File: src/rtl/svc_rv_idex.sv
// Decode-to-execute pipeline register for the RV32I core: operand forwarding,
// ALU operand select, load-use hazard detection and valid/ready handshake.
module svc_rv_idex #(
    parameter int XLEN = 32
) (
    input  logic            clk,
    input  logic            rst,
    input  logic            flush,

    input  logic            id_valid,
    output logic            id_ready,
    input  logic [XLEN-1:0] id_pc,
    input  logic [4:0]      id_rs1,
    input  logic [4:0]      id_rs2,
    input  logic            id_rs1_used,
    input  logic            id_rs2_used,
    input  logic [XLEN-1:0] id_rs1_data,
    input  logic [XLEN-1:0] id_rs2_data,
    input  logic [XLEN-1:0] id_imm,
    input  logic [4:0]      id_rd,
    input  logic            id_reg_write,
    input  logic            id_is_load,
    input  logic [2:0]      id_alu_op,
    input  logic [1:0]      id_a_sel,
    input  logic            id_b_sel,

    input  logic [XLEN-1:0] ex_result,
    input  logic            mem_valid,
    input  logic            mem_reg_write,
    input  logic [4:0]      mem_rd,
    input  logic [XLEN-1:0] mem_data,
    input  logic            wb_valid,
    input  logic            wb_reg_write,
    input  logic [4:0]      wb_rd,
    input  logic [XLEN-1:0] wb_data,

    output logic            ex_valid,
    input  logic            ex_ready,
    output logic [XLEN-1:0] ex_pc,
    output logic [XLEN-1:0] ex_alu_a,
    output logic [XLEN-1:0] ex_alu_b,
    output logic [2:0]      ex_alu_op,
    output logic [XLEN-1:0] ex_rs2_data,
    output logic [4:0]      ex_rd,
    output logic            ex_reg_write,
    output logic            ex_is_load
);

    logic            advance;
    logic            hazard;
    logic            xfer;
    logic            ex_fwd_ok;
    logic            ex_load_ok;
    logic [XLEN-1:0] rs1_fwd;
    logic [XLEN-1:0] rs2_fwd;
    logic [XLEN-1:0] alu_a_next;
    logic [XLEN-1:0] alu_b_next;

    assign ex_fwd_ok  = ex_valid && ex_reg_write && !ex_is_load;
    assign ex_load_ok = ex_valid && ex_reg_write && ex_is_load && (ex_rd != 5'd0);

    assign hazard   = ex_load_ok && ((id_rs1_used && (id_rs1 == ex_rd)) ||
                                     (id_rs2_used && (id_rs2 == ex_rd)));
    assign advance  = !ex_valid || ex_ready;
    assign id_ready = advance && !hazard && !flush;
    assign xfer     = id_valid && id_ready;

    // Priority EX > MEM > WB > regfile; x0 always takes the regfile value.
    function automatic logic [XLEN-1:0] forward(input logic [4:0]      rs,
                                                input logic [XLEN-1:0] rf,
                                                input logic            ex_ok,
                                                input logic [4:0]      erd,
                                                input logic [XLEN-1:0] eres,
                                                input logic            m_ok,
                                                input logic [4:0]      mrd,
                                                input logic [XLEN-1:0] mdat,
                                                input logic            w_ok,
                                                input logic [4:0]      wrd,
                                                input logic [XLEN-1:0] wdat);
        logic [XLEN-1:0] r;
        r = rf;
        if (rs != 5'd0) begin
            if (ex_ok && (erd == rs))
                r = eres;
            else if (m_ok && (mrd == rs))
                r = mdat;
            else if (w_ok && (wrd == rs))
                r = wdat;
        end
        return r;
    endfunction

    always_comb begin
        rs1_fwd = forward(id_rs1, id_rs1_data, ex_fwd_ok, ex_rd, ex_result,
                          mem_valid && mem_reg_write, mem_rd, mem_data,
                          wb_valid && wb_reg_write, wb_rd, wb_data);
        rs2_fwd = forward(id_rs2, id_rs2_data, ex_fwd_ok, ex_rd, ex_result,
                          mem_valid && mem_reg_write, mem_rd, mem_data,
                          wb_valid && wb_reg_write, wb_rd, wb_data);
    end

    always_comb begin
        alu_a_next = '0;
        case (id_a_sel)
            2'd0:    alu_a_next = rs1_fwd;
            2'd1:    alu_a_next = id_pc;
            default: alu_a_next = '0;
        endcase
        alu_b_next = id_b_sel ? id_imm : rs2_fwd;
    end

    always_ff @(posedge clk) begin
        if (rst) begin
            ex_valid     <= 1'b0;
            ex_pc        <= '0;
            ex_alu_a     <= '0;
            ex_alu_b     <= '0;
            ex_alu_op    <= '0;
            ex_rs2_data  <= '0;
            ex_rd        <= '0;
            ex_reg_write <= 1'b0;
            ex_is_load   <= 1'b0;
        end else if (flush) begin
            ex_valid <= 1'b0;
        end else if (xfer) begin
            ex_valid     <= 1'b1;
            ex_pc        <= id_pc;
            ex_alu_a     <= alu_a_next;
            ex_alu_b     <= alu_b_next;
            ex_alu_op    <= id_alu_op;
            ex_rs2_data  <= rs2_fwd;
            ex_rd        <= id_rd;
            ex_reg_write <= id_reg_write;
            ex_is_load   <= id_is_load;
        end else if (advance) begin
            ex_valid <= 1'b0;
        end
    end

endmodule

File: config.mk
export PLATFORM = ihp-sg13g2
export DESIGN_NAME = svc_rv_idex
export DESIGN_NICKNAME = d
export VERILOG_FILES = /design/src/rtl/svc_rv_idex.sv
export SDC_FILE = /design/constraint.sdc
export NUM_CORES = 1
export LEC_CHECK = 0
export BUFFER_PORTS_ARGS = -buffer_cell sg13g2_buf_2
export CAP_MARGIN = 25
export CELL_PAD_IN_SITES_DETAIL_PLACEMENT = 2
export CELL_PAD_IN_SITES_GLOBAL_PLACEMENT = 2
export CORE_AREA = 24 24 302 236
export DETAILED_ROUTE_END_ITERATION = 10
export DIE_AREA = 0 0 326 260
export PLACE_DENSITY = 0.91
export SKIP_LAST_GASP = 1
export SYNTH_ARGS = -nofsm -noshare
export SYNTH_HDL_FRONTEND = slang
export SYNTH_SLANG_ARGS = --single-unit
File: constraint.sdc
create_clock -name clk -period 1.74 [get_ports clk]
set_input_delay 0.261 -clock clk [delete_from_list [all_inputs] [get_ports clk]]
set_output_delay 0.261 -clock clk [all_outputs]
set_load 0.01 [all_outputs]
==> key figures, run 1 <==
Floorplanning
  – Chip Width: 326 um
  – Tapcell count: 0
  – Die H: 260 um
  – Die area: 0.0848 mm2
  – Starting Density: 29.7%
  – Std-Cell Rows: 55
  – Boundary Pins: 408
  – Core ar.: 0.0578 mm2

Job
  – Max_cap viols: 0

Power
  – P_sw: 2350 uW
  – Sequential power share: ~40%
  – Peak VDD IR: between 15 and 20 mV
  – PnR Total Power: 11500 uW
  – Internal power: 9130 uW
  – Combinational fraction of design power: 10.6%
  – Clock network power share: 49.4%
  – Leakage: 2.17 uW
  – P per Cell Area: approximately 460 mW/mm2
  – Sw Ratio: 20.5%

Clock tree
  – Worst-path clk slew: 20 ps
  – Worst skew pair latency: around 300 ps
  – TritonCTS Buffers: 49
  – Clk sinks: around 140
  – H-tree levels: 5
  – CTS tree: done
  – Root buf cell: buf_16
  – Count of hold-fix buffers inserted at cts: 0
  – Max Root-Sink Buffers: 3

Synth
  – Register area share after synthesis: between 30% and 40%
  – Register bit count reported by yosys: 139
  – Synth Cell Area: approximately 0.017 mm2
  – Yosys warns: 1
  – Synth Area per Inst: 13.9 um2
  – Dominant synthesized flop cell: dfrbpq_1
  – Post-synth cell types: 34
  – Post-synthesis cell count: 1232

Drt
  – Initial DRC Count: 770
  – Via Count: 12.1k
  – Post-DR vias/cell: between 6 and 7
  – Pre-antenna DRT Iters: 5
  – Remaining DRCs: 0
  – Wire per inst: between 40 and 50 um
  – Routed wire length: 80200 um
  – DRT antenna net count: 0

STA
  – Clk_skew: 15.6 ps
  – Max-slew violations: 0
  – Fmax: 611 MHz
  – Setup TNS: 0 ps
  – Final hold viol count: 0
  – RSZ-0062 raised after global routing: true
  – Slew HR: 83.1%
  – Final-report setup violation count: 0
  – Fin crit share: between 90% and 100%
  – Measured slew at the worst slew-check pin: 425 ps
  – Fin crit period: 1640 ps
  – Min Hold Slack: 134 ps
  – Max-fanout violation count: 1

Place
  – Hpwl dp: around 66000 um
  – RePlAce Congestion: 0.626
  – Post-DP Area: 0.0226 mm2
  – Buffers on Ports: approximately 400

Final layout
  – Area grow syn2layout: 46.2%
  – Layout cell share with drive strength beyond 1: 29.5%
  – Most frequent cells in the layout: buf_2 (455), tiehi (139), o21ai_1 (138), a21oi_1 (137), buf_1 (136)
  – Diodes inserted: 0
  – # fillers: 3929
  – Final Cell Area: 0.0251 mm2
  – Nets: 2193
  – Most common cell after layout, fill and taps aside: buf_2

Global route
  – First-pass GRT wire length: 112000 um
  – Largest net degree at the start of global routing: 17
  – Grt ovf: 0
  – Gr usage total: 11.9%
  – Initial antenna violation count: 0
  – Vias in the first global route: 12.6k

Setup path
  – Element type at the critical path start: register
  – CP max-delay cell: nand4_1
  – WP buf/inv: 4
  – Crit-path max FO: 8
  – Worst Path Required: 1890 ps
  – CP Capture Type: register
  – Crit-path cells: nor4_2 > nand2b_1 > nand4_1 > o21ai_1 > buf_4 > buf_8 > buf_2 > buf_1 > nand2_1 > a21oi_1
  – Kind of critical path: register to register
  – Arrival @ worst endpoint: 1780 ps
  – Worst path max stage delay: 250 ps
  – Family with the most delay on the worst path: buffers and inverters

Run status
  – Status: finished with violations
  – Failing checks: max-fanout violations

Min path
  – Hold WC Path Type: input pin to register
## kinds of logic after synthesis
family,count (synthesis),synth area share [%]
mux,7,0.739
simple gates,446,22.1
flops,139,39.6
xor+xnor,30,2.53
compound gates,426,25.2
other cells,1,0.0422
buf+inv,183,9.73
## worst reg2reg max path: cells and delay by family, from the launching register on
kind	cells	stage delay [ps]
AND/OR/NAND/NOR	4	440
buffers and inverters	4	480
AO/OA/AOI/OAI	2	340
flip-flops	1	230
## final timing paths
check	depth (start not counted)	slack, ps	end	start
max	10	100	ex_alu_b[24]	ex_rd[0]
min	2	130	ex_valid	flush
max reg2reg	10	100	ex_alu_b[24]	ex_rd[0]
min reg2reg	2	290	ex_alu_b[8]	ex_alu_b[8]
## layout make-up
class / count / area [um2] / area share [%]
clock inverter: 11 / 59.9 / 0.238
sequential: 139 / 6820 / 27.2
multi-input combinational: 909 / 8750 / 34.8
inverter: 52 / 283 / 1.13
tie: 139 / 1010 / 4.02
clock buffer: 49 / 2220 / 8.85
timing repair buffer: 635 / 5970 / 23.8
## per-stage QoR
| stage | setup slack [ps] | cells | utilization [%] |
|---|---|---|---|
| 3_5_place_dp | -188 | 1862 | 39.1 |
| 6_report | 104 | 1934 | 43.5 |
| 2_1_floorplan | 252 | 1370 | - |
| 5_1_grt | -19.8 | 1934 | 43.5 |
| 4_1_cts | 1.46 | 1928 | 43.2 |
| 3_3_place_gp | -55.2 | 1859 | 39.1 |
## synthesized netlist by cell type (all sizes together) (9+ instances only)
cell type | n | area (um2)
nand2 | 131 | 958
nor4 | 9 | 131
buf | 131 | 1390
xnor2 | 11 | 160
a21oi | 139 | 1260
and3 | 33 | 419
a221oi | 54 | 784
o21ai | 138 | 1250
inv | 52 | 283
nor2 | 137 | 1000
and2 | 34 | 308
dfrbpq | 139 | 6810
nand3 | 33 | 299
a22oi | 91 | 987
xor2 | 19 | 276
nor3 | 48 | 443
## state kept, by name, indices dropped and copies added, names as in the netlist
register / count
ex_valid: 1
ex_is_load: 1
ex_reg_write: 1
ex_rs2_data: 32
ex_alu_a: 32
ex_alu_b: 32
ex_alu_op: 3
ex_pc: 32
ex_rd: 5
## power groups by stage
stage / combinational [uW] / clock [uW] / sequential [uW]
floorplan: 494 / 0 / 4630
global placement: 1120 / 0 / 4610
detailed placement: 1170 / 0 / 4620
CTS: 1190 / 5700 / 4590
global route: 1320 / 5880 / 4600
finish: 1220 / 5670 / 4590
## per-layer routing
layer	global-route usage [%]	vias up	wire, um
Metal5	0	-	47
Metal2	29.7	5959	41700
Metal1	-	5740	-
Metal4	0.342	6	3490
Metal3	18.8	412	34900
## timing repair
item / CTS / global route
pin swaps: 4 / 5
endpoints found under the setup margin: 20 / 111
setup buffers: 6 / 6
cloned: 0 / 0
gates resized for setup: 2 / 22
No activity file was read; power rests on OpenSTA's default activity.
==> run 2: changes to the inputs <==
Settings changed: ABC_AREA set to 1, CORE_AREA 24 24 302 236 to 24 24 314 245, DIE_AREA 0 0 326 260 to 0 0 338 269, PLACE_DENSITY 0.91 to 0.93.
==> key figures, run 2 <==
Drt
  – Post-DR vias/cell: 5.76 (-8.1%)
  – Metal2 wire length: 44600 um (+6.9%)
  – Metal3 WL: 36800 um (+5.3%)
  – Pre-antenna DRT Iters: 4 (-1)
  – Via Count: 12.7k (+4.8%)
  – Wire per inst: 38.1 um (-8.1%)
  – Metal4 routed wirelength: 2710 um (-23%)
  – DRT antenna net count: 0 (unchanged)
  – Routed wire length: 84100 um (+4.9%)
  – Remaining DRCs: 0 (unchanged)
  – Initial DRC Count: 756 (-1.8%)

Synth
  – XOR/XNOR Fraction of Synth Area: 1.50% (-1.0 points)
  – Register bit count reported by yosys: 139 (unchanged)
  – Multiplexer share of the synthesized area: 0% (-0.74 points)
  – Post-synthesis compound-gate area fraction: 21.5% (-3.7 points)
  – Most common cell in the synthesized netlist: a21oi_1
  – Synth Area per Inst: 12.8 um2 (-8.5%)
  – Largest family of logic cells by synthesized area: simple AND/OR/NAND/NOR gates
  – Post-synth cell types: 30 (-12%)
  – Simple-Gate Fraction of Synth Area: 28.9% (+6.8 points)
  – Register area share after synthesis: 35.1% (-4.5 points)
  – Post-synthesis cell count: 1519 (+23%)
  – Top post-synthesis cells by count: a21oi_1 (240), nand2_1 (238), o21ai_1 (172)
  – Top-area cell type share of the netlist area: 35.1% (-4.5 points)
  – Synth Cell Area: 0.0194 mm2 (+13%)
  – Top post-synthesis cells by area: dfrbpq_1 (35%), a21oi_1 (11%), nand2_1 (8.9%), o21ai_1 (8.0%), nand2_2 (5.2%)
  – Dominant synthesized flop cell: dfrbpq_1
  – Yosys warns: 1 (unchanged)
  – Largest area contributor in the netlist: dfrbpq_1

Min path
  – Hold WC Path Type: input pin to register
  – Worst hold stages: 2 (unchanged)
  – Hold path startpoint: flush
  – Min-Delay Endpoint: ex_valid

STA
  – Final hold viol count: 0 (unchanged)
  – Setup WS post-layout: 112 ps (+7.74 ps)
  – Clk_skew: 7.20 ps (-8.35 ps)
  – Fin crit share: 93.6% (-0.44 points)
  – RSZ-0062 raised after global routing: true
  – Fmax: 614 MHz (+0.48%)
  – Measured slew at the worst slew-check pin: 391 ps (-34.0 ps)
  – Fin crit period: 1630 ps (-7.74 ps)
  – Final-report setup violation count: 0 (unchanged)
  – Max-slew violations: 0 (unchanged)
  – Max-fanout violation count: 1 (unchanged)
  – Slew HR: 84.4% (+1.4 points)

Floorplanning
  – Core ar.: 0.0625 mm2 (+8.1%)
  – Boundary Pins: 408 (unchanged)
  – Tapcell count: 0 (unchanged)
  – Die area: 0.0909 mm2 (+7.3%)
  – Std-Cell Rows: 57 (+3.6%)
  – Starting Density: 31.0% (+1.3 points)
  – Die H: 269 um (+3.5%)
  – Chip Width: 338 um (+3.7%)

Clock tree
  – Worst-path clk slew: 20 ps (about the same)
  – Clk sinks: 139 (unchanged)
  – H-tree levels: 5 (unchanged)
  – Root buf cell: buf_16
  – Max Root-Sink Buffers: 3 (unchanged)
  – CTS tree: done
  – TritonCTS Buffers: 49 (unchanged)
  – Worst skew pair latency: 300 ps (about the same)
  – Count of hold-fix buffers inserted at cts: 0 (unchanged)

Setup path
  – Terminus of the critical flop-to-flop path: ex_alu_b[16]
  – Family with the most delay on the worst path: buffers and inverters
  – WP buf/inv: 3 (-1)
  – Critical Path Source: ex_rd[3]
  – Crit-path max FO: 8 (unchanged)
  – R2R cell count: 11 (+1)
  – CP Capture Type: register
  – Arrival @ worst endpoint: 1800 ps (+20 ps)
  – FF-to-FF Start: ex_rd[3]
  – Crit-path cells: xor2_1 > nor2_1 > nand3_1 > nand2_1 > nand2_2 > nand3_1 > buf_2 > buf_1 > buf_1 > a21oi_1 > a21oi_2
  – Kind of critical path: register to register
  – CP max-delay cell: buf_1
  – Worst Path Required: 1910 ps (+20 ps)
  – Element type at the critical path start: register
  – R2R Setup Slk: 110 ps (about the same)
  – Worst path max stage delay: 240 ps (about the same)

Final layout
  – Diodes inserted: 0 (unchanged)
  – Final Cell Area: 0.0267 mm2 (+6.3%)
  – # fillers: 4413 (+12%)
  – Core Util, Final: 42.7% (-0.74 points)
  – Most common cell after layout, fill and taps aside: buf_2
  – Layout cell share with drive strength beyond 1: 33.3% (+3.7 points)
  – Area grow syn2layout: 37.7%
  – Post-route insts no fill: 2206 (+14%)
  – Nets: 2465 (+12%)
  – Most frequent cells in the layout: buf_2 (460), a21oi_1 (240), nand2_1 (238), o21ai_1 (172), inv_1 (162)

Global route
  – Initial antenna violation count: 0 (unchanged)
  – Grt ovf: 0 (unchanged)
  – Gr usage total: 11.8% (-0.12 points)
  – Vias in the first global route: 13.7k (+9.0%)
  – Largest net degree at the start of global routing: 17 (unchanged)
  – First-pass GRT wire length: 118000 um (+5.8%)

Power
  – P per Cell Area: 439 mW/mm2 (-4.0%)
  – Peak VDD IR: 11.3 mV (-28%)
  – Leakage: 2.35 uW (+8.3%)

Job
  – Max_cap viols: 0 (unchanged)

Place
  – # placed instances: 2145 (+15%)
  – DP Worst Slack: -188 ps (-0.675 ps)
  – Hpwl dp: 69400 um (+4.9%)
  – Buffers on Ports: 407 (unchanged)
  – RePlAce Congestion: 0.587 (-6.2%)
  – Post-DP Area: 0.0243 mm2 (+7.7%)

Run status
  – Failing checks: max-fanout violations
  – Status: finished with violations
## run 2: cell types whose count changed after synthesis, sizes merged, moves of 34 or more
cell,delta
inv,+101
nand2b,+37
a22oi,-91
nand3,+74
nand2,+199
o21ai,+34
a221oi,-54
a21oi,+131
## run 2: worst max-delay path by stage
stage / end / slack, ps / depth (start not counted)
CTS: ex_alu_a[26] / 2 / 15
finish: ex_alu_b[16] / 110 / 11
global route: ex_alu_a[26] / -20 / 14
detailed placement: ex_alu_a[26] / -190 / 16
floorplan: ex_alu_b[11] / 440 / 14
global placement: ex_rs2_data[26] / -10 / 14
## run 2: cells by family after synthesis
group | after synthesis
DFF | 139
buffers and inverters | 277
and+or+nand+nor | 640
AOI/OAI and AO/OA | 442
xor gates and xnor gates | 20
other | 1
## run 2: routing by layer
metal,vias to the layer above,GRT usage [%],share of wire [%]
Metal4,2,0.367,3.2
Metal5,-,0,0.0024
Metal1,6254,-,-
Metal3,288,18.5,44
Metal2,6155,29.3,53
## run 2: final cells by class
cell class                      count  area [um2]  area share [%]
Clock inverter                     11        59.9           0.224
Tie cell                          139        1010            3.78
Timing Repair Buffer              613        5650            21.2
Multi-Input combinational cell   1102       10100            37.8
Inverter                          153         847            3.18
Sequential cell                   139        6820            25.6
Clock buffer                       49        2220            8.33
## run 2: power breakdown
group	total, uW	switching [uW]	internal, uW
clock	5670	1570	4100
combinational	1390	841	553
sequential	4660	89.6	4570
## run 2: through the flow
step / hold slack (ps) / total power [uW] / TNS [ps]
6_report: 105 / 11700 / 0
5_1_grt: 74.4 / 12100 / -26.3
4_1_cts: 50.7 / 11700 / 0
3_5_place_dp: 282 / 6030 / -2520
3_3_place_gp: 277 / 5960 / -12.5
2_1_floorplan: 291 / 5360 / 0
## run 2: timing repair
action,in CTS,in global routing
endpoints found under the setup margin,20,60
setup buffers,0,1
pin swaps,0,2
resized for setup,9,10
==> run 3: changes to the inputs <==
Settings changed: RECOVER_POWER set to 100.
==> key figures, run 3 (synthesized netlist as in run 2, its figures left out) <==
Drt
  – Post-DR vias/cell: 5.78 (+0.46%)
  – Pre-antenna DRT Iters: 5 (+1)
  – Via Count: 12.8k (+0.46%)
  – Wire per inst: 38.2 um (+0.11%)
  – DRT antenna net count: 0 (unchanged)
  – Routed wire length: 84200 um (+0.11%)
  – Initial DRC Count: 797 (+5.4%)
  – Remaining DRCs: 0 (unchanged)

Final layout
  – Layout cell share with drive strength beyond 1: 27.2% (-6.1 points)
  – Nets: 2465 (unchanged)
  – Area grow syn2layout: 36.4%
  – Most frequent cells in the layout: buf_2 (326), buf_1 (256), a21oi_1 (240), nand2_1 (238), o21ai_1 (172)
  – Most common cell after layout, fill and taps aside: buf_2
  – Register area: 0.00682 mm2 (unchanged)
  – Final Cell Area: 0.0264 mm2 (-0.91%)
  – # fillers: 4473 (+1.4%)
  – Area of the multi-input gates: 0.0101 mm2 (unchanged)
  – Post-route insts no fill: 2206 (unchanged)
  – Diodes inserted: 0 (unchanged)
  – Core Util, Final: 42.3% (-0.39 points)

Setup path
  – CP Capture Type: register
  – Family with the most delay on the worst path: buffers and inverters
  – Crit-path max FO: 8 (unchanged)
  – Arrival @ worst endpoint: 1810 ps (about the same)
  – WP buf/inv: 3 (unchanged)
  – Worst Path Required: 1910 ps (about the same)
  – Kind of critical path: register to register
  – Worst path max stage delay: 240 ps (about the same)
  – Crit-path cells: xor2_1 > nor2_1 > nand3_1 > nand2_1 > nand2_2 > nand3_1 > buf_2 > buf_1 > buf_1 > a21oi_1 > a21oi_2
  – Element type at the critical path start: register
  – CP max-delay cell: buf_1

Global route
  – First-pass GRT wire length: 118000 um (unchanged)
  – GR peak layer: Metal2
  – Initial antenna violation count: 0 (unchanged)
  – Metal2 GRT Util: 29.3% (unchanged)
  – Grt ovf: 0 (unchanged)
  – Largest net degree at the start of global routing: 17 (unchanged)
  – Global routing usage on Metal4: 0.367% (unchanged)
  – Gr usage total: 11.8% (unchanged)
  – Metal3 usage: 18.5% (unchanged)
  – Vias in the first global route: 13.7k (unchanged)

Clock tree
  – CTS tree: done
  – Worst-path clk slew: 20 ps (about the same)
  – Worst skew pair latency: 300 ps (about the same)
  – TritonCTS Buffers: 49 (unchanged)
  – Clk sinks: 139 (unchanged)
  – Count of hold-fix buffers inserted at cts: 0 (unchanged)
  – Max Root-Sink Buffers: 3 (unchanged)
  – H-tree levels: 5 (unchanged)
  – Root buf cell: buf_16

STA
  – Final hold viol count: 0 (unchanged)
  – Measured slew at the worst slew-check pin: 402 ps (+11.1 ps)
  – Fin crit share: 94.1% (+0.50 points)
  – Fin crit period: 1640 ps (+8.65 ps)
  – Max-slew violations: 0 (unchanged)
  – Final-report setup violation count: 0 (unchanged)
  – Slew HR: 84.0% (-0.44 points)
  – Setup TNS: 0 ps (unchanged)
  – Fmax: 611 MHz (-0.53%)
  – RSZ-0062 raised after global routing: true
  – Max-fanout violation count: 1 (unchanged)
  – Clk_skew: 7.33 ps (+0.132 ps)

Place
  – Buffers on Ports: 407 (unchanged)
  – RePlAce Congestion: 0.587 (unchanged)
  – # placed instances: 2145 (unchanged)
  – Post-DP Area: 0.0243 mm2 (unchanged)
  – Hpwl dp: 69400 um (unchanged)

Power
  – Leakage: 2.35 uW (-0.11%)
  – PnR Total Power: 11700 uW (-0.33%)
  – P per Cell Area: 442 mW/mm2 (+0.59%)
  – Peak VDD IR: 11.1 mV (-1.3%)

Run status
  – Failing checks: max-fanout violations
  – Status: finished with violations

Floorplanning
  – Std-Cell Rows: 57 (unchanged)
  – Core ar.: 0.0625 mm2 (unchanged)
  – Die area: 0.0909 mm2 (unchanged)
  – Starting Density: 31.0% (unchanged)
  – Chip Width: 338 um (unchanged)
  – Boundary Pins: 408 (unchanged)
  – Tapcell count: 0 (unchanged)
  – Die H: 269 um (unchanged)

Min path
  – Hold WC Path Type: input pin to register

Job
  – Max_cap viols: 0 (unchanged)
==> run 3: layout make-up <==
cell class                      instances  area share [%]
Clock buffer                           49            8.41
Clock inverter                         11           0.226
Inverter                              153            3.20
Multi-Input combinational cell       1102            38.1
Sequential cell                       139            25.8
Tie cell                              139            3.82
Timing Repair Buffer                  613            20.5
==> run 3: path summary, 6_finish.rpt <==
path                                    from            to  slack (ps)  cells after the start
worst min register to register  ex_alu_op[0]  ex_alu_op[0]         280                      2
worst max register to register      ex_rd[3]  ex_alu_b[16]         100                     11
worst max-delay path                ex_rd[3]  ex_alu_b[16]         100                     11
worst min-delay path                   flush      ex_valid         110                      2
==> run 3: layer usage <==
metal	share of wire, %	vias up	wire, um
Metal2	53	6205	44700
Metal5	0.0071	-	6
Metal3	44	290	36900
Metal4	3.2	4	2660
Metal1	-	6259	-
==> run 3: worst register-to-register path, stage delays in order (launching register included) <==
cell and delay, ps:
dfrbpq_2 230, xor2_1 130, nor2_1 100, nand3_1 110, nand2_1 70, nand2_2 60, nand3_1 60, buf_2 120
buf_1 200, buf_1 240, a21oi_1 100, a21oi_2 90
==> run 3: power by group <==
part	total, uW	internal (uW)	switching, uW
Sequential	4660	4570	88.9
Combinational	1360	517	844
Clock	5660	4100	1560
Total	11700	9180	2500
==> run 3: metrics by stage <==
stage,hold WS [ps],setup WS (ps)
floorplan,291,444
global placement,277,-10.7
detailed placement,282,-188
CTS,50.7,1.88
global route,74.4,-23.4
finish,108,103
==> run 3: repair_timing <==
| action | 4_1_cts | 5_1_grt |
|---|---|---|
| setup buffers | 0 | 1 |
| resized for setup | 9 | 10 |
| endpoints found under the setup margin | 20 | 60 |
| pin swaps | 0 | 2 |
